`config.mk`:
```
export PLATFORM = ihp-sg13g2
export DESIGN_NAME = jk_input_conditioner
export DESIGN_NICKNAME = d
export VERILOG_FILES = /design/src/rtl/jk_pkg.sv /design/src/rtl/jk_debounce.sv /design/src/rtl/jk_input_conditioner.sv
export SDC_FILE = /design/constraint.sdc
export NUM_CORES = 1
export LEC_CHECK = 0
export ABC_AREA = 1
export BUFFER_PORTS_ARGS = -buffer_cell sg13g2_buf_2
export CORE_MARGIN = 22
export CORE_UTILIZATION = 25
export CTS_CLUSTER_SIZE = 7
export DETAILED_ROUTE_END_ITERATION = 8
export GPL_TIMING_DRIVEN = 0
export SLEW_MARGIN = 15
export SYNTH_ARGS = -nofsm -noshare
export SYNTH_HDL_FRONTEND = slang
export SYNTH_HIERARCHICAL = 1
export SYNTH_SLANG_ARGS = --single-unit
```
`constraint.sdc`:
```
create_clock -name clk -period 3.05 [get_ports clk]
set_input_delay 0.61 -clock clk [delete_from_list [all_inputs] [get_ports clk]]
set_output_delay 0.61 -clock clk [all_outputs]
set_load 0.02 [all_outputs]
```
`src/rtl/jk_pkg.sv`:
```
// Shared FSM state type and J/K command encodings for the jk flip-flop lab front end.
package jk_pkg;

    typedef enum logic [1:0] {
        IDLE,
        WAIT,
        EMIT
    } jk_state_t;

    localparam logic [1:0] JK_HOLD   = 2'b00;
    localparam logic [1:0] JK_RESET  = 2'b01;
    localparam logic [1:0] JK_SET    = 2'b10;
    localparam logic [1:0] JK_TOGGLE = 2'b11;

    // Counter width able to hold n-1, never narrower than one bit.
    function automatic int unsigned cnt_width(input int unsigned n);
        return (n > 1) ? $clog2(n) : 1;
    endfunction

endpackage

```
`src/rtl/jk_debounce.sv`:
```
// One button channel: optional 2-flop synchroniser (JK_COND_SYNC_EN), inversion to
// active-high, and a saturating stability counter that drives the debounced level.
module jk_debounce
    import jk_pkg::*;
#(
    parameter int unsigned DEBOUNCE_CYCLES = 500000
) (
    input  logic clk,
    input  logic clc,
    input  logic btn_n,
    output logic level
);

    localparam int unsigned     CW       = cnt_width(DEBOUNCE_CYCLES);
    localparam logic [CW-1:0]   CNT_LAST = CW'(DEBOUNCE_CYCLES - 1);

    logic          sync_lvl;
    logic [CW-1:0] cnt;

`ifdef JK_COND_SYNC_EN
    logic [1:0] sync_ff;

    always_ff @(posedge clk or negedge clc) begin
        if (!clc) begin
            sync_ff <= '1;
        end else begin
            sync_ff <= {sync_ff[0], btn_n};
        end
    end

    assign sync_lvl = ~sync_ff[1];
`else
    assign sync_lvl = ~btn_n;
`endif

    // Counter only runs while the input disagrees with the level, so it cannot wrap.
    always_ff @(posedge clk or negedge clc) begin
        if (!clc) begin
            cnt   <= '0;
            level <= 1'b0;
        end else if (sync_lvl == level) begin
            cnt <= '0;
        end else if (cnt == CNT_LAST) begin
            level <= sync_lvl;
            cnt   <= '0;
        end else begin
            cnt <= cnt + CW'(1);
        end
    end

endmodule

```
`src/rtl/jk_input_conditioner.sv`:
```
// Turns two raw active-low buttons into single-cycle J/K command pulses, merging
// near-simultaneous presses into a toggle. Synchronisers enabled by JK_COND_SYNC_EN.
module jk_input_conditioner
    import jk_pkg::*;
#(
    parameter int unsigned DEBOUNCE_CYCLES = 500000,
    parameter int unsigned COMBINE_CYCLES  = 250000
) (
    input  logic clk,
    input  logic clc,
    input  logic btn_j_n,
    input  logic btn_k_n,
    output logic J,
    output logic K,
    output logic btn_j_db,
    output logic btn_k_db,
    output logic busy
);

    localparam int unsigned   TW     = cnt_width(COMBINE_CYCLES);
    localparam logic [TW-1:0] T_LAST = TW'(COMBINE_CYCLES - 1);

    jk_state_t     state;
    logic [1:0]    cmd;
    logic [TW-1:0] timer;
    logic          db_j_q;
    logic          db_k_q;
    logic          ev_j;
    logic          ev_k;
    logic          ev_other;

    jk_debounce #(.DEBOUNCE_CYCLES(DEBOUNCE_CYCLES)) u_db_j (
        .clk   (clk),
        .clc   (clc),
        .btn_n (btn_j_n),
        .level (btn_j_db)
    );

    jk_debounce #(.DEBOUNCE_CYCLES(DEBOUNCE_CYCLES)) u_db_k (
        .clk   (clk),
        .clc   (clc),
        .btn_n (btn_k_n),
        .level (btn_k_db)
    );

    always_ff @(posedge clk or negedge clc) begin
        if (!clc) begin
            db_j_q <= 1'b0;
            db_k_q <= 1'b0;
        end else begin
            db_j_q <= btn_j_db;
            db_k_q <= btn_k_db;
        end
    end

    // Press events are rising edges of the registered debounced levels only.
    assign ev_j     = btn_j_db & ~db_j_q;
    assign ev_k     = btn_k_db & ~db_k_q;
    assign ev_other = (cmd == JK_SET) ? ev_k : ev_j;

    // busy is held through the cycle after EMIT so it trails the command pulse.
    always_ff @(posedge clk or negedge clc) begin
        if (!clc) begin
            state <= IDLE;
            cmd   <= JK_HOLD;
            timer <= '0;
            J     <= 1'b0;
            K     <= 1'b0;
            busy  <= 1'b0;
        end else begin
            J <= 1'b0;
            K <= 1'b0;
            unique case (state)
                IDLE: begin
                    busy <= ev_j | ev_k;
                    if (ev_j && ev_k) begin
                        state  <= EMIT;
                        cmd    <= JK_TOGGLE;
                        {J, K} <= JK_TOGGLE;
                    end else if (ev_j) begin
                        state <= WAIT;
                        cmd   <= JK_SET;
                        timer <= '0;
                    end else if (ev_k) begin
                        state <= WAIT;
                        cmd   <= JK_RESET;
                        timer <= '0;
                    end
                end
                WAIT: begin
                    busy <= 1'b1;
                    if (ev_other) begin
                        state  <= EMIT;
                        cmd    <= JK_TOGGLE;
                        {J, K} <= JK_TOGGLE;
                    end else if (timer == T_LAST) begin
                        state  <= EMIT;
                        {J, K} <= cmd;
                    end else begin
                        timer <= timer + TW'(1);
                    end
                end
                EMIT: begin
                    busy  <= 1'b1;
                    state <= IDLE;
                end
                default: begin
                    busy  <= 1'b0;
                    state <= IDLE;
                end
            endcase
        end
    end

endmodule
```
== After elaboration in Yosys (flattened, before gate mapping) ==
Cells that the tools add are included.

* Register bits: 67
* Bits in latches: 0
* Memory bits (writable): 0
* Memory bits (read-only): 0
* Bits of input ports: 4
* Output and inout port bits: 5
* Memories kept: 0

* Add/sub/neg operators: 3
* $mul: 0
* Divide/modulo/power cells: 0
* $lt $le $gt $ge: 0
* Equal/unequal tests: 15
* Shifts and indexed selects: 0
* Muxes and demuxes: 29
* Bitwise gates (word level): 9
* Reduce and logical (&&, ||, !) cells: 9

{| class="wikitable"
|+ Operators with widths
! kind !! count
|-
| 18-bit 2-to-1 mux || 5
|-
| 19-bit 2-to-1 mux || 4
|-
| 19-bit by 1-bit adder with 19-bit output (second input constant) || 2
|-
| 19-bit equality test (second input constant) || 2
|-
| 18-bit one-hot mux with 2 select lines || 1
|-
| 18-bit by 1-bit adder with 18-bit output (second input constant) || 1
|-
| 18-bit equality test (second input constant) || 1
|-
| 2-bit 2-to-1 mux || 8
|-
| 2-bit inequality test (second input constant) || 4
|-
| 2-bit one-hot mux with 2 select lines || 2
|-
| 1-bit 2-to-1 mux || 6
|-
| 3-bit inequality test (second input constant) || 2
|-
| 1-bit inverter || 6
|-
| 1-bit one-hot mux with 2 select lines || 3
|-
| 2-bit AND reduction || 3
|-
| 5-bit AND reduction || 1
|-
| 2-bit equality test (second input constant) || 2
|-
| 4-bit inequality test (second input constant) || 1
|-
| 3-bit AND reduction || 1
|-
| 1-bit AND || 2
|-
| 1-bit equality test || 2
|-
| 2-bit by 1-bit equality test with 1-bit output (second input constant) || 1
|-
| 2-bit zero test || 1
|-
| 2-bit nonzero test || 1
|-
| other kinds (3) || 3
|}

== Depth between registers and ports, before layout ==
Gate-level depths: netlist (run 1).

* Word-level depth: 6
* Gate-level depth with buffers: 12
* Mapped depth without buffers: 12

== Hierarchy ==
The synthesis (run 1) kept the hierarchy.

{| class="wikitable"
|+ Modules (own cells, without submodules)
! module !! times used !! cells an instance !! area each (µm²)
|-
| jk_debounce || 2 || 103 || 1687.4
|-
| jk_input_conditioner || 1 || 157 || 2409.5
|}

== Least setup slack after synthesis (run 1) ==
Ideal clock, no wire load.

* Path kind: flip-flop to flip-flop
* From: register u_db_j.cnt[0]
* To: register u_db_j.cnt[18]
* Arrival: 1.353 ns
* Slack: 1.578 ns
* Cell stages (with the launch flop): 10
* Path buffers: 0
* Period minus slack after synthesis: 1.472 ns
* Cells stage by stage: dfrbpq_1 -> nand3_1 -> nor3_2 -> nand4_1 -> nor3_2 -> nand4_1 -> nor3_2 -> nand3_1 -> nand2b_2 -> nor2b_2

* Word-level cells in the longest chain between the ends: 3

{| class="wikitable"
|+ Ends and longest elaborated chain
! element !! line !! RTL
|-
| start: declaration || jk_debounce.sv:18 || <nowiki>logic [CW-1:0] cnt;</nowiki>
|-
| start signal: assignment || jk_debounce.sv:47 || <nowiki>cnt <= cnt + CW'(1);</nowiki>
|-
| 19-bit by 1-bit adder with 19-bit output / 19-bit equality test (equally long branches) || jk_debounce.sv:47, jk_debounce.sv:43 ||
|-
| 19-bit 2-to-1 mux * || jk_debounce.sv:43 || <nowiki>end else if (cnt == CNT_LAST) begin</nowiki>
|-
| 19-bit 2-to-1 mux * || jk_debounce.sv:41 || <nowiki>end else if (sync_lvl == level) begin</nowiki>
|}

Mark *: on every way between the ends. The rest lies on a longest branch, timed or not.
A chain may end at the register's enable or synchronous reset.

== Final worst setup path (run 1) ==
* From: register u_db_k.cnt[0]
* To: register u_db_k.cnt[18]

* Word-level cells in the longest chain between the ends: 3

{| class="wikitable"
|+ Ends and longest elaborated chain
! element !! line
|-
| start: declaration || jk_debounce.sv:18
|-
| start signal: assignment || jk_debounce.sv:47
|-
| 19-bit by 1-bit adder with 19-bit output / 19-bit equality test (equally long branches) || jk_debounce.sv:47, jk_debounce.sv:43
|-
| 19-bit 2-to-1 mux * || jk_debounce.sv:43
|-
| 19-bit 2-to-1 mux * || jk_debounce.sv:41
|}

Marked as above.

==> summary.log, run 1 <==
INFO  outcome        status=complete, but fails checks
INFO  outcome        violations=max-fanout violations
INFO  timing         max_freq=549MHz
INFO  floorplan      count_of_standard_cell_rows=40
INFO  floorplan      initial_core_util=25.2%
INFO  placement      place_hpwl=6.28mm
INFO  floorplan      fp.dieH=196um
INFO  clocking       cts_tree=done
INFO  floorplan      n_tap_cell=0
INFO  logic_synthesis number_of_storage_elements_in_the_synthesis_netlist=67
INFO  clocking       cts_resized=0
INFO  detailed_routing post-route-drc-count=0
INFO  grt            vias_in_the_first_global_route=2521
INFO  critical_path  crit_arrival=1990ps
INFO  timing         setup_viol_count_final=0
INFO  critical_path  worstPathRequired=3220ps
INFO  timing         grt_setup_unrepaired=no
INFO  critical_path  worstSetupPathType=reg2reg
INFO  detailed_routing detailedRoute.firstPassIterationCount=4
INFO  logic_synthesis postSynthNetCount=367
INFO  layout         layout_cell_share_with_drive_strength_beyond_1=15.7%
INFO  clocking       cts_post_setup_buffers_inserted=0
INFO  layout         layout_commonest_cell=dfrbpq_1
INFO  timing         worst_pin_slew=253ps
INFO  clocking       ctsLongestPathBuffers=2
INFO  grt            grt_max_degree=17
INFO  detailed_routing wl_per_cell=20.3um
INFO  logic_synthesis ys_seq_area_share=56.7%
INFO  logic_synthesis syn_inst=363
INFO  layout         final.fill_count=1529
INFO  placement      place_congestion=0.470
INFO  timing         finalSetupTns=0ps
INFO  timing         drv_fanout=1
INFO  layout         final_cell_mix=dfrbpq_1, nor2_1, inv_1
INFO  timing         clock-skew-final=4.25ps
INFO  detailed_routing routedLengthmetal2=4.84mm
INFO  detailed_routing detail_route.wirelength=8.44mm
INFO  placement      place_worst_setup_slack=1300ps
INFO  clocking       cts_htree_levels=4
INFO  floorplan      num_io_pins=9
INFO  clocking       tritoncts.num_buffers=17
INFO  power          report.power.total=0.00232W
INFO  clocking       clk_transition_reported_paths=30ps
INFO  layout         nNetsFinal=408
INFO  layout         areaGrowthSynthToFinish=17.2%
INFO  grt            global_route.overflow_total=0
INFO  critical_path  cp-end-kind=register
INFO  layout         n_antenna_cell=0
INFO  power          power_density=343mW/mm^2
INFO  logic_synthesis main_combinational_cell_family_by_area_after_synthesis=simple AND/OR/NAND/NOR gates
INFO  critical_path  critical_path.max_fanout=5
INFO  timing         min_period_over_period=59.8%
INFO  floorplan      die-area=0.0385mm^2
INFO  detailed_routing vias_per_cell=5.88
INFO  timing         final_hold_viol_count=0
INFO  min_path       min_delay_path_depth=0
INFO  grt            grt_util_all_layers=3.18%
INFO  critical_path  setup.worst_path.start_class=register
INFO  power          power_leakage=1050nW
INFO  logic_synthesis post_synth_and_or_nand_nor_area_fraction=33.8%
INFO  logic_synthesis yosys-mux-area-fraction=0%
INFO  detailed_routing metal4_wirelength=141um
INFO  clocking       post_cts_hold_buffer_count=0
INFO  logic_synthesis number_of_distinct_library_cells_after_synthesis=22
INFO  logic_synthesis syn-mean-instance-area=15.9um^2
INFO  detailed_routing routed-wl-metal3=3.45mm
INFO  logic_synthesis yosys_warn_count=5
INFO  run            max_cap_viols=0
INFO  floorplan      fp.coreArea=0.0229mm^2
INFO  timing         final_max_slew_viols=0
INFO  logic_synthesis xor_and_xnor_fraction_of_the_mapped_netlist_area=0.502%
INFO  floorplan      dieWidth=196um
INFO  logic_synthesis synth.cell_area=0.00578mm^2
INFO  clocking       cts_root_buffer=buf_8
INFO  detailed_routing antenna_viol_nets_final=0
INFO  timing         postLayoutSetupSlackWorst=1230ps
INFO  min_path       path_category_of_the_worst_min_delay_check=reg2reg
INFO  placement      port_buffers=8
INFO  detailed_routing vias=2442
INFO  clocking       clkLatencyLatePin=290ps
INFO  grt            grt_pass1_wl=14.4mm
INFO  detailed_routing highest-signal-layer=Metal5
INFO  timing         min_clock_period_post_route=1820ps
INFO  logic_synthesis synth-compound-area-share=3.23%
INFO  critical_path  reg2reg_depth=9
INFO  grt            grt_antenna_before_repair=0
INFO  power          max-vdd-ir-drop=3.96mV
INFO  clocking       clkSinkCount=67
INFO  layout         final_core_utilization=29.6%
INFO  detailed_routing detail_route.iter0.violations=122
INFO  timing         relSlewSlack=89.9%
==> state kept, by name (all words and copies together), names as in the netlist <==
name          cells
u_db_j/cnt       19
u_db_k/cnt       19
timer            18
cmd               2
state             2
J                 1
K                 1
busy              1
db_j_q            1
db_k_q            1
u_db_j/level      1
u_db_k/level      1
==> critical path, stage by stage, from the launching register on <==
cell      delay (ps)
dfrbpq_1         200
nand3_1          140
nor3_2           170
nand4_1          230
nor3_2           180
nand4_1          250
nor3_2           190
nand3_1          180
nand2b_2          50
nor2b_2          100
==> stage by stage <==
step | cells | hold WS [ps] | instance area [um^2]
after global routing | 415 | 292 | 6780
after global placement | 371 | 264 | 5860
after CTS | 415 | 282 | 6780
final | 415 | 276 | 6780
after floorplan | 363 | 259 | 5780
after detailed placement | 385 | 275 | 5960
==> cell usage after synthesis <==
library cell	instances	area share, %
nor3_1	46	7.2
inv_2	4	0.50
buf_1	3	0.38
nor2_2	11	2.1
nand4_1	12	2.3
a221oi_1	1	0.25
inv_4	1	0.19
a21oi_1	8	1.3
nor2b_2	6	1.3
o21ai_1	11	1.7
dfrbpq_1	67	57
nor2_1	63	7.9
nor2b_1	11	1.7
nand3_1	10	1.6
xnor2_1	2	0.50
nor4_1	6	1.1
nand2_1	32	4.0
nand2_2	7	1.3
nand2b_2	3	0.75
nand2b_1	2	0.31
inv_1	49	4.6
nor3_2	8	2.3
==> worst paths after layout <==
path	slack (ps)	startpoint	to
setup / recovery	1230	u_db_k/cnt[0]$_DFF_PN0_	u_db_k/cnt[18]$_DFF_PN0_
hold / removal	280	u_db_j/level$_DFFE_PN0P_	db_j_q$_DFF_PN0_
setup reg to reg	1230	u_db_k/cnt[0]$_DFF_PN0_	u_db_k/cnt[18]$_DFF_PN0_
hold reg to reg	280	u_db_j/level$_DFFE_PN0P_	db_j_q$_DFF_PN0_
max in group asynchronous	1850	clc	u_db_j/cnt[14]$_DFF_PN0_
min in group asynchronous	830	clc	u_db_k/cnt[13]$_DFF_PN0_
==> report_power, final <==
group	total, W	switching [W]	internal, W
logic	0.0000269	0.0000202	0.00000673
registers	0.00119	0.00000242	0.00118
clock network	0.00111	0.000313	0.000796
==> cells by family after synthesis <==
| logic type | after synthesis |
|---|---|
| simple gates | 217 |
| flops | 67 |
| buf+inv | 57 |
| xor+xnor | 2 |
| compound gates | 20 |
==> layer usage <==
layer,up-vias,global-route usage [%]
Metal4,3,0
Metal5,-,0
Metal1,1332,-
Metal2,1073,8.33
Metal3,34,4.80
==> final cells by class <==
cell class,count,area [um^2],share of cell area (%)
Timing Repair Buffer,22,174,2.57
Sequential cell,67,3280,48.4
Clock buffer,17,749,11.1
Buffer,3,21.8,0.321
Multi-Input combinational cell,239,2170,32.1
Inverter,54,307,4.52
Clock inverter,13,70.8,1.04
(Power assumes the default switching activity.)
==> run 2, diff against run 1 <==
--- a/config.mk
+++ b/config.mk
@@ -5,7 +5,7 @@
 export SDC_FILE = /design/constraint.sdc
 export NUM_CORES = 1
 export LEC_CHECK = 0
-export ABC_AREA = 1
+export ABC_AREA = 0
 export BUFFER_PORTS_ARGS = -buffer_cell sg13g2_buf_2
 export CORE_MARGIN = 22
 export CORE_UTILIZATION = 25
==> constraint.sdc (replaced) <==
create_clock -name clk -period 1.49 [get_ports clk]
set_input_delay 0.298 -clock clk [delete_from_list [all_inputs] [get_ports clk]]
set_output_delay 0.298 -clock clk [all_outputs]
set_load 0.02 [all_outputs]
==> run 2 against run 1 <==
Effect of this change: the run still ends with max-fanout violations unresolved; wire length grew 18%; critical path depth shrank 1; clock skew shrank 0.53 ps; setup slack lost 1100 ps; non-clock buffer count grew 28; largest cell class unchanged.
==> summary.log, run 2 <==
INFO  power          total_switching_power=0.000708W [+110%]
INFO  timing         final_max_slew_viols=0 [unchanged]
INFO  floorplan      initial_core_util=25.2% [about the same]
INFO  layout         nNetsFinal=443 [+8.6%]
INFO  logic_synthesis syn-mean-instance-area=16.7um^2 [+5.0%]
INFO  floorplan      num_io_pins=9 [unchanged]
INFO  power          netSwitchingFraction=14.7% [+0.27 points]
INFO  layout         final.fill_count=1674 [+9.5%]
INFO  layout         n_antenna_cell=0 [unchanged]
INFO  critical_path  cp-end-kind=register
INFO  placement      place_hpwl=7.30mm [+16%]
INFO  critical_path  timing.critical_path.slowest_cell_delay=220ps [-30 ps]
INFO  timing         relSlewSlack=83.9% [-6.0 points]
INFO  grt            global_route.overflow_total=0 [unchanged]
INFO  logic_synthesis synth.cell_area=0.00638mm^2 [+10%]
INFO  critical_path  crit_family=buffers and inverters
INFO  placement      place_congestion=0.472 [+0.30%]
INFO  critical_path  worstSetupPathType=reg2reg
INFO  grt            vias_in_the_first_global_route=2858 [+13%]
INFO  run            max_cap_viols=0 [unchanged]
INFO  grt            grt_util_all_layers=3.45% [+0.27 points]
INFO  logic_synthesis synth_top_cells_by_area=dfrbpq_1, nor2_1, xnor2_1, nand4_1, o21ai_1
INFO  power          report.power.total=0.00480W [+110%]
INFO  critical_path  r2r_slack=110ps [-1110 ps]
INFO  clocking       cts_htree_levels=4 [unchanged]
INFO  timing         worst_pin_slew=404ps [+152 ps]
INFO  detailed_routing detail_route.iter0.violations=145 [+19%]
INFO  layout         layout_cell_share_with_drive_strength_beyond_1=9.78% [-5.9 points]
INFO  timing         max_freq=726MHz [+32%]
INFO  critical_path  critical_path.max_fanout=8 [+3]
INFO  critical_path  cp_slowest_cell=dfrbpq_1
INFO  critical_path  path_depth=8 [-1]
INFO  outcome        violations=max-fanout violations
INFO  logic_synthesis postSynthNetCount=385 [+4.9%]
INFO  clocking       cts_root_buffer=buf_8
INFO  layout         layout_commonest_cell=dfrbpq_1
INFO  power          p_seq_share=51.2% [about the same]
INFO  power          p_int=0.00410W [+110%]
INFO  critical_path  setup.worst_path.start_class=register
INFO  floorplan      fp.dieH=204um [+3.9%]
INFO  layout         sequential_cell_area=0.00328mm^2 [unchanged]
INFO  detailed_routing vias=2809 [+15%]
INFO  power          power_density=639mW/mm^2 [+86%]
INFO  timing         setup_viol_count_final=0 [unchanged]
INFO  logic_synthesis number_of_storage_elements_in_the_synthesis_netlist=67 [unchanged]
INFO  logic_synthesis ys_seq_area_share=51.5% [-5.3 points]
INFO  timing         min_period_over_period=92.5% [+33 points]
INFO  detailed_routing detailedRoute.firstPassIterationCount=4 [unchanged]
INFO  layout         final_cell_mix=dfrbpq_1, nor2_1, inv_1
INFO  timing         finalSetupTns=0ps [unchanged]
INFO  floorplan      count_of_standard_cell_rows=42 [+5.0%]
INFO  clocking       clkLatencyLatePin=290ps [about the same]
INFO  outcome        status=complete, but fails checks
INFO  placement      port_buffers=8 [unchanged]
INFO  min_path       path_category_of_the_worst_min_delay_check=in2reg
INFO  logic_synthesis number_of_distinct_library_cells_after_synthesis=29 [+32%]
INFO  critical_path  critPathMostFrequentCell=buf_1
INFO  clocking       tritoncts.num_buffers=17 [unchanged]
INFO  detailed_routing detail_route.wirelength=9.93mm [+18%]
INFO  grt            grt_antenna_before_repair=0 [unchanged]
INFO  detailed_routing vias_per_cell=6.24 [+6.1%]
INFO  timing         final_hold_viol_count=0 [unchanged]
INFO  detailed_routing wl_per_cell=22.1um [+8.5%]
INFO  logic_synthesis syn_inst=381 [+5.0%]
INFO  grt            grt_max_degree=17 [unchanged]
INFO  clocking       clkSinkCount=67 [unchanged]
INFO  floorplan      fp.coreArea=0.0253mm^2 [+10%]
INFO  timing         drv_fanout=1 [unchanged]
INFO  logic_synthesis synth_top_flop_cell=dfrbpq_1
INFO  logic_synthesis yosysTopAreaCell=dfrbpq_1
INFO  critical_path  regToRegStartpoint=cmd[1]$_DFFE_PN0P_
INFO  logic_synthesis yosys.cell_count.top_type=dfrbpq_1
INFO  critical_path  crit_arrival=1540ps [-450 ps]
INFO  min_path       hold-path-endpoint=u_db_j/level$_DFFE_PN0P_
INFO  logic_synthesis post_synth_most_frequent_cells=dfrbpq_1, nor2_1, inv_1, nand4_1, xnor2_1
INFO  clocking       ctsLongestPathBuffers=2 [unchanged]
INFO  floorplan      die-area=0.0415mm^2 [+7.9%]
INFO  timing         clock-skew-final=3.72ps [-0.534 ps]
INFO  placement      placed_area=0.00662mm^2 [+11%]
INFO  critical_path  path_cells=nor2b_2 -> mux2_1 -> a221oi_1 -> buf_1 -> buf_1 -> buf_8 -> nand4_1 -> o21ai_1
INFO  critical_path  worst_r2r_endpoint=timer[13]$_DFFE_PN0P_
INFO  layout         footprint_of_the_multi_input_gates=0.00286mm^2 [+32%]
INFO  floorplan      dieWidth=204um [+3.9%]
INFO  min_path       min_delay_path_depth=3 [+3]
INFO  min_path       source_of_the_worst_hold_timing_path=btn_j_n
INFO  layout         fin_area=0.00752mm^2 [+11%]
INFO  logic_synthesis synth.top_cell.area_share=51.5% [-5.3 points]
INFO  critical_path  worstPathRequired=1650ps [-1570 ps]
INFO  critical_path  worst_path_bufs_invs=3 [+3]
INFO  power          share_clk_of_total_power=47.6% [-0.2 points]
INFO  clocking       cts_tree=done
INFO  detailed_routing antenna_viol_nets_final=0 [unchanged]
INFO  grt            grt_pass1_wl=16.8mm [+17%]
INFO  timing         min_clock_period_post_route=1380ps [-445 ps]
INFO  clocking       clk_transition_reported_paths=30ps [about the same]
INFO  power          power_leakage=1150nW [+9.8%]
INFO  power          max-vdd-ir-drop=7.05mV [+78%]
INFO  layout         top_regs=u_db_j/cnt (19), u_db_k/cnt (19), timer (18)
INFO  logic_synthesis yosys_warn_count=5 [unchanged]
INFO  detailed_routing post-route-drc-count=0 [unchanged]
INFO  critical_path  reg2reg_depth=8 [-1]
INFO  layout         areaGrowthSynthToFinish=18.0%
INFO  floorplan      n_tap_cell=0 [unchanged]
INFO  power          power_frac_comb=1.2% [about the same]
INFO  layout         final_core_utilization=29.7% [+0.18 points]
## run 2: cell count changes after synthesis, sizes merged, moves of 10 or more
cell	change
nand2	-19
nor4	+11
nor2	-15
and2	+12
xnor2	+21
inv	-31
nor3	-42
buf	+11
xor2	+10
nand4	+11
## run 2: per-stage QoR
step                      setup WS [ps]  hold WS (ps)  cells
final                               112           231    450
after floorplan                     274           282    381
after detailed placement          -57.8           266    412
after global placement             90.8           259    389
after global routing              -19.4           210    450
after CTS                          22.1           212    445
## run 2: final cells by class
type                    count  share of cell area [%]
clock inverters            13                   0.941
flip-flops and latches     67                    43.6
plain buffers              14                    1.47
repair buffers             39                    4.27
inverters                  23                    1.66
clock buffers              17                    9.96
multi-input cells         277                    38.1
## run 2: tightest hold or removal path, stage by stage
cell and delay, ps:
buf_2 60, inv_1 30, mux2_1 100
## run 2: cells by family after synthesis
logic type	Yosys count	synth area share, %
AO/OA/AOI/OAI	43	6.60
XOR/XNOR	33	7.51
buffers and inverters	37	3.70
flip-flops	67	51.5
multiplexers	9	2.56
AND/OR/NAND/NOR	192	28.2
## run 2: what timing repair did
item,in CTS,in global routing
hold buffers,0,0
setup buffers,3,5
gates resized for setup,2,6
endpoints found under the setup margin,13,15
pin swaps,2,2
## run 2: worst max path at each step
stage	start	to	slack [ps]
2_1_floorplan	u_db_j/level$_DFFE_PN0P_	timer[5]$_DFFE_PN0P_	270
3_3_place_gp	clc	u_db_j/cnt[13]$_DFF_PN0_	90
3_5_place_dp	cmd[1]$_DFFE_PN0P_	timer[3]$_DFFE_PN0P_	-60
4_1_cts	state[1]$_DFFE_PN0P_	timer[5]$_DFFE_PN0P_	20
5_1_grt	cmd[1]$_DFFE_PN0P_	timer[4]$_DFFE_PN0P_	-20
6_report	cmd[1]$_DFFE_PN0P_	timer[13]$_DFFE_PN0P_	110
## run 2: power by group through the flow
stage / clock [W] / sequential, W / combinational, W
floorplan: 0 / 0.00248 / 0.0000197
global route: 0.00240 / 0.00246 / 0.0000671
global placement: 0 / 0.00248 / 0.0000501
detailed placement: 0 / 0.00248 / 0.0000611
CTS: 0.00232 / 0.00246 / 0.0000617
finish: 0.00229 / 0.00246 / 0.0000591
## run 2: layer usage
metal | wire length (um) | global-route usage (%)
Metal3 | 4380 | 5.37
Metal2 | 5430 | 8.81
Metal4 | 115 | 0
Metal5 | 0 | 0
==> run 3, diff against run 2 <==
--- a/config.mk
+++ b/config.mk
@@ -12,6 +12,7 @@
 export CTS_CLUSTER_SIZE = 7
 export DETAILED_ROUTE_END_ITERATION = 8
 export GPL_TIMING_DRIVEN = 0
+export MAX_ROUTING_LAYER = Metal4
 export SLEW_MARGIN = 15
 export SYNTH_ARGS = -nofsm -noshare
 export SYNTH_HDL_FRONTEND = slang
==> run 3 against run 2 <==
Effect of this change: the run still ends with max-fanout violations unresolved; clock-buffer cell count did not move; critical path type unchanged; largest cell class unchanged; clock skew barely moved; fmax fell by 0.58%; cell area fell by 0.12%.
==> summary.log, run 3 (synthesis gave the netlist of run 2 again) <==
INFO  critical_path  worstPathRequired=1660ps [about the same]
INFO  power          p_seq_share=51.2% [about the same]
INFO  placement      placed_cell_count=412 [unchanged]
INFO  power          total_switching_power=0.000706W [-0.26%]
INFO  detailed_routing metal4_wirelength=160um [+39%]
INFO  run            max_cap_viols=0 [unchanged]
INFO  power          max-vdd-ir-drop=7.04mV [about the same]
INFO  power          power_leakage=1150nW [about the same]
INFO  layout         layout_commonest_cell=dfrbpq_1
INFO  outcome        violations=max-fanout violations
INFO  critical_path  setup.worst_path.start_class=register
INFO  clocking       clkSinkCount=67 [unchanged]
INFO  power          power_density=639mW/mm^2 [about the same]
INFO  critical_path  critical_path.max_fanout=8 [unchanged]
INFO  detailed_routing vias_per_cell=6.29 [+0.75%]
INFO  timing         setup_viol_count_final=0 [unchanged]
INFO  floorplan      dieWidth=204um [unchanged]
INFO  floorplan      fp.dieH=204um [unchanged]
INFO  floorplan      die-area=0.0415mm^2 [unchanged]
INFO  placement      place_hpwl=7.30mm [unchanged]
INFO  timing         finalSetupTns=0ps [unchanged]
INFO  grt            grt_util_all_layers=4.79% [+1.3 points]
INFO  power          netSwitchingFraction=14.7% [-0.033 points]
INFO  power          share_clk_of_total_power=47.6% [about the same]
INFO  power          p_int=0.00410W [about the same]
INFO  detailed_routing routed-wl-metal3=4.42mm [+0.91%]
INFO  detailed_routing detail_route.iter0.violations=132 [-9.0%]
INFO  detailed_routing vias=2830 [+0.75%]
INFO  layout         areaGrowthSynthToFinish=17.8%
INFO  detailed_routing antenna_viol_nets_final=0 [unchanged]
INFO  grt            grt_antenna_before_repair=0 [unchanged]
INFO  floorplan      num_io_pins=9 [unchanged]
INFO  detailed_routing detail_route.wirelength=9.94mm [about the same]
INFO  floorplan      count_of_standard_cell_rows=42 [unchanged]
INFO  clocking       clk_transition_reported_paths=30ps [about the same]
INFO  layout         layout_cell_share_with_drive_strength_beyond_1=9.78% [unchanged]
INFO  timing         drv_fanout=1 [unchanged]
INFO  grt            grt_pass1_wl=16.9mm [+0.48%]
INFO  min_path       min_delay_path_depth=3 [unchanged]
INFO  timing         worst_pin_slew=397ps [-7.19 ps]
INFO  layout         final_cell_count_no_fill=450 [unchanged]
INFO  detailed_routing detailedRoute.firstPassIterationCount=4 [unchanged]
INFO  clocking       cts_htree_levels=4 [unchanged]
INFO  floorplan      fp.coreArea=0.0253mm^2 [unchanged]
INFO  timing         relSlewSlack=84.2% [+0.29 points]
INFO  critical_path  worstSetupPathType=reg2reg
INFO  layout         final_cell_mix=dfrbpq_1, nor2_1, inv_1
INFO  timing         min_clock_period_post_route=1390ps [+8.01 ps]
INFO  layout         n_antenna_cell=0 [unchanged]
INFO  timing         max_freq=722MHz [-0.58%]
INFO  critical_path  cp-end-kind=register
INFO  detailed_routing routedLengthmetal2=5.35mm [-1.5%]
INFO  min_path       path_category_of_the_worst_min_delay_check=in2reg
INFO  clocking       cts_tree=done
INFO  detailed_routing post-route-drc-count=0 [unchanged]
INFO  grt            global_route.overflow_total=0 [unchanged]
INFO  clocking       post_cts_hold_buffer_count=0 [unchanged]
INFO  critical_path  reg2reg_depth=8 [unchanged]
INFO  timing         clock-skew-final=3.49ps [-0.225 ps]
INFO  timing         fin_hold_ws=231ps [+0.291 ps]
INFO  timing         final_hold_viol_count=0 [unchanged]
INFO  placement      place_congestion=0.579 [+23%]
INFO  layout         top_regs=u_db_j/cnt (19), u_db_k/cnt (19), timer (18)
INFO  clocking       tritoncts.num_buffers=17 [unchanged]
INFO  grt            grt_max_degree=17 [unchanged]
INFO  critical_path  crit_arrival=1550ps [about the same]
INFO  floorplan      initial_core_util=25.2% [unchanged]
INFO  floorplan      n_tap_cell=0 [unchanged]
INFO  clocking       cts_root_buffer=buf_8
INFO  power          power_frac_comb=1.2% [about the same]
INFO  clocking       clkLatencyLatePin=290ps [about the same]
INFO  timing         min_period_over_period=93.0% [+0.54 points]
INFO  outcome        status=complete, but fails checks
INFO  layout         nNetsFinal=443 [unchanged]
INFO  layout         final_core_utilization=29.7% [-0.036 points]
INFO  clocking       ctsLongestPathBuffers=2 [unchanged]
INFO  grt            vias_in_the_first_global_route=2860 [+0.070%]
INFO  detailed_routing wl_per_cell=22.1um [about the same]
INFO  placement      port_buffers=8 [unchanged]
INFO  timing         final_max_slew_viols=0 [unchanged]
run 3: cell types whose count changed in the layout (fill, tap and decap cells not counted):
| cell | change |
|---|---|
| buf_8 | -1 |
| buf_4 | +1 |
run 3: power groups by stage:
stage | Clock (W) | Sequential, W | Combinational [W]
after floorplan | 0 | 0.00248 | 0.0000197
after global placement | 0 | 0.00248 | 0.0000501
after detailed placement | 0 | 0.00248 | 0.0000611
after CTS | 0.00232 | 0.00246 | 0.0000617
after global routing | 0.00240 | 0.00246 | 0.0000672
final | 0.00228 | 0.00246 | 0.0000593
run 3: layout make-up:
cell class | instances | area (um^2)
inverter | 23 | 125
fill | 1674 | 17800
buffer | 14 | 111
timing repair buffer | 39 | 312
clock inverter | 13 | 70.8
multi-input combinational | 277 | 2860
clock buffer | 17 | 749
sequential | 67 | 3280
run 3: layer usage:
metal / share of wire, % / up-vias / track usage (%)
Metal2: 54 / 1288 / 8.80
Metal3: 45 / 35 / 5.39
Metal1: - / 1507 / -
Metal4: 1.6 / 0 / 0
Metal5: 0 / - / -
run 3: per-stage QoR:
| step | power (W) | worst slack (ps) | cell area [um^2] |
|---|---|---|---|
| after floorplan | 0.00250 | 274 | 6380 |
| final | 0.00480 | 104 | 7510 |
| after detailed placement | 0.00254 | -57.8 | 6620 |
| after global placement | 0.00253 | 90.8 | 6450 |
| after CTS | 0.00484 | 22.1 | 7460 |
| after global routing | 0.00493 | -9.52 | 7510 |
run 3: final timing paths:
path / startpoint / endpoint / slack, ps
setup reg to reg: cmd[1]$_DFFE_PN0P_ / timer[7]$_DFFE_PN0P_ / 100
min in group asynchronous: clc / u_db_k/cnt[16]$_DFF_PN0_ / 390
max in group asynchronous: clc / timer[3]$_DFFE_PN0P_ / 540
setup / recovery: cmd[1]$_DFFE_PN0P_ / timer[7]$_DFFE_PN0P_ / 100
hold / removal: btn_j_n / u_db_j/level$_DFFE_PN0P_ / 230
hold reg to reg: u_db_j/level$_DFFE_PN0P_ / db_j_q$_DFF_PN0_ / 260
run 3: critical path, cell delays in order (launching register included):
cell and delay [ps]:
dfrbpq_1 210, nor2b_2 140, mux2_1 190, a221oi_1 180
buf_1 120, buf_1 100, buf_4 130, nand4_1 120
nand2b_1 60
run 3: timing repair:
action / in CTS / in global routing
setup buffers: 3 / 5
setup endpoints to repair: 13 / 14
resized for setup: 2 / 5
pin swaps: 2 / 2
endpoints found under the hold margin: 0 / 0
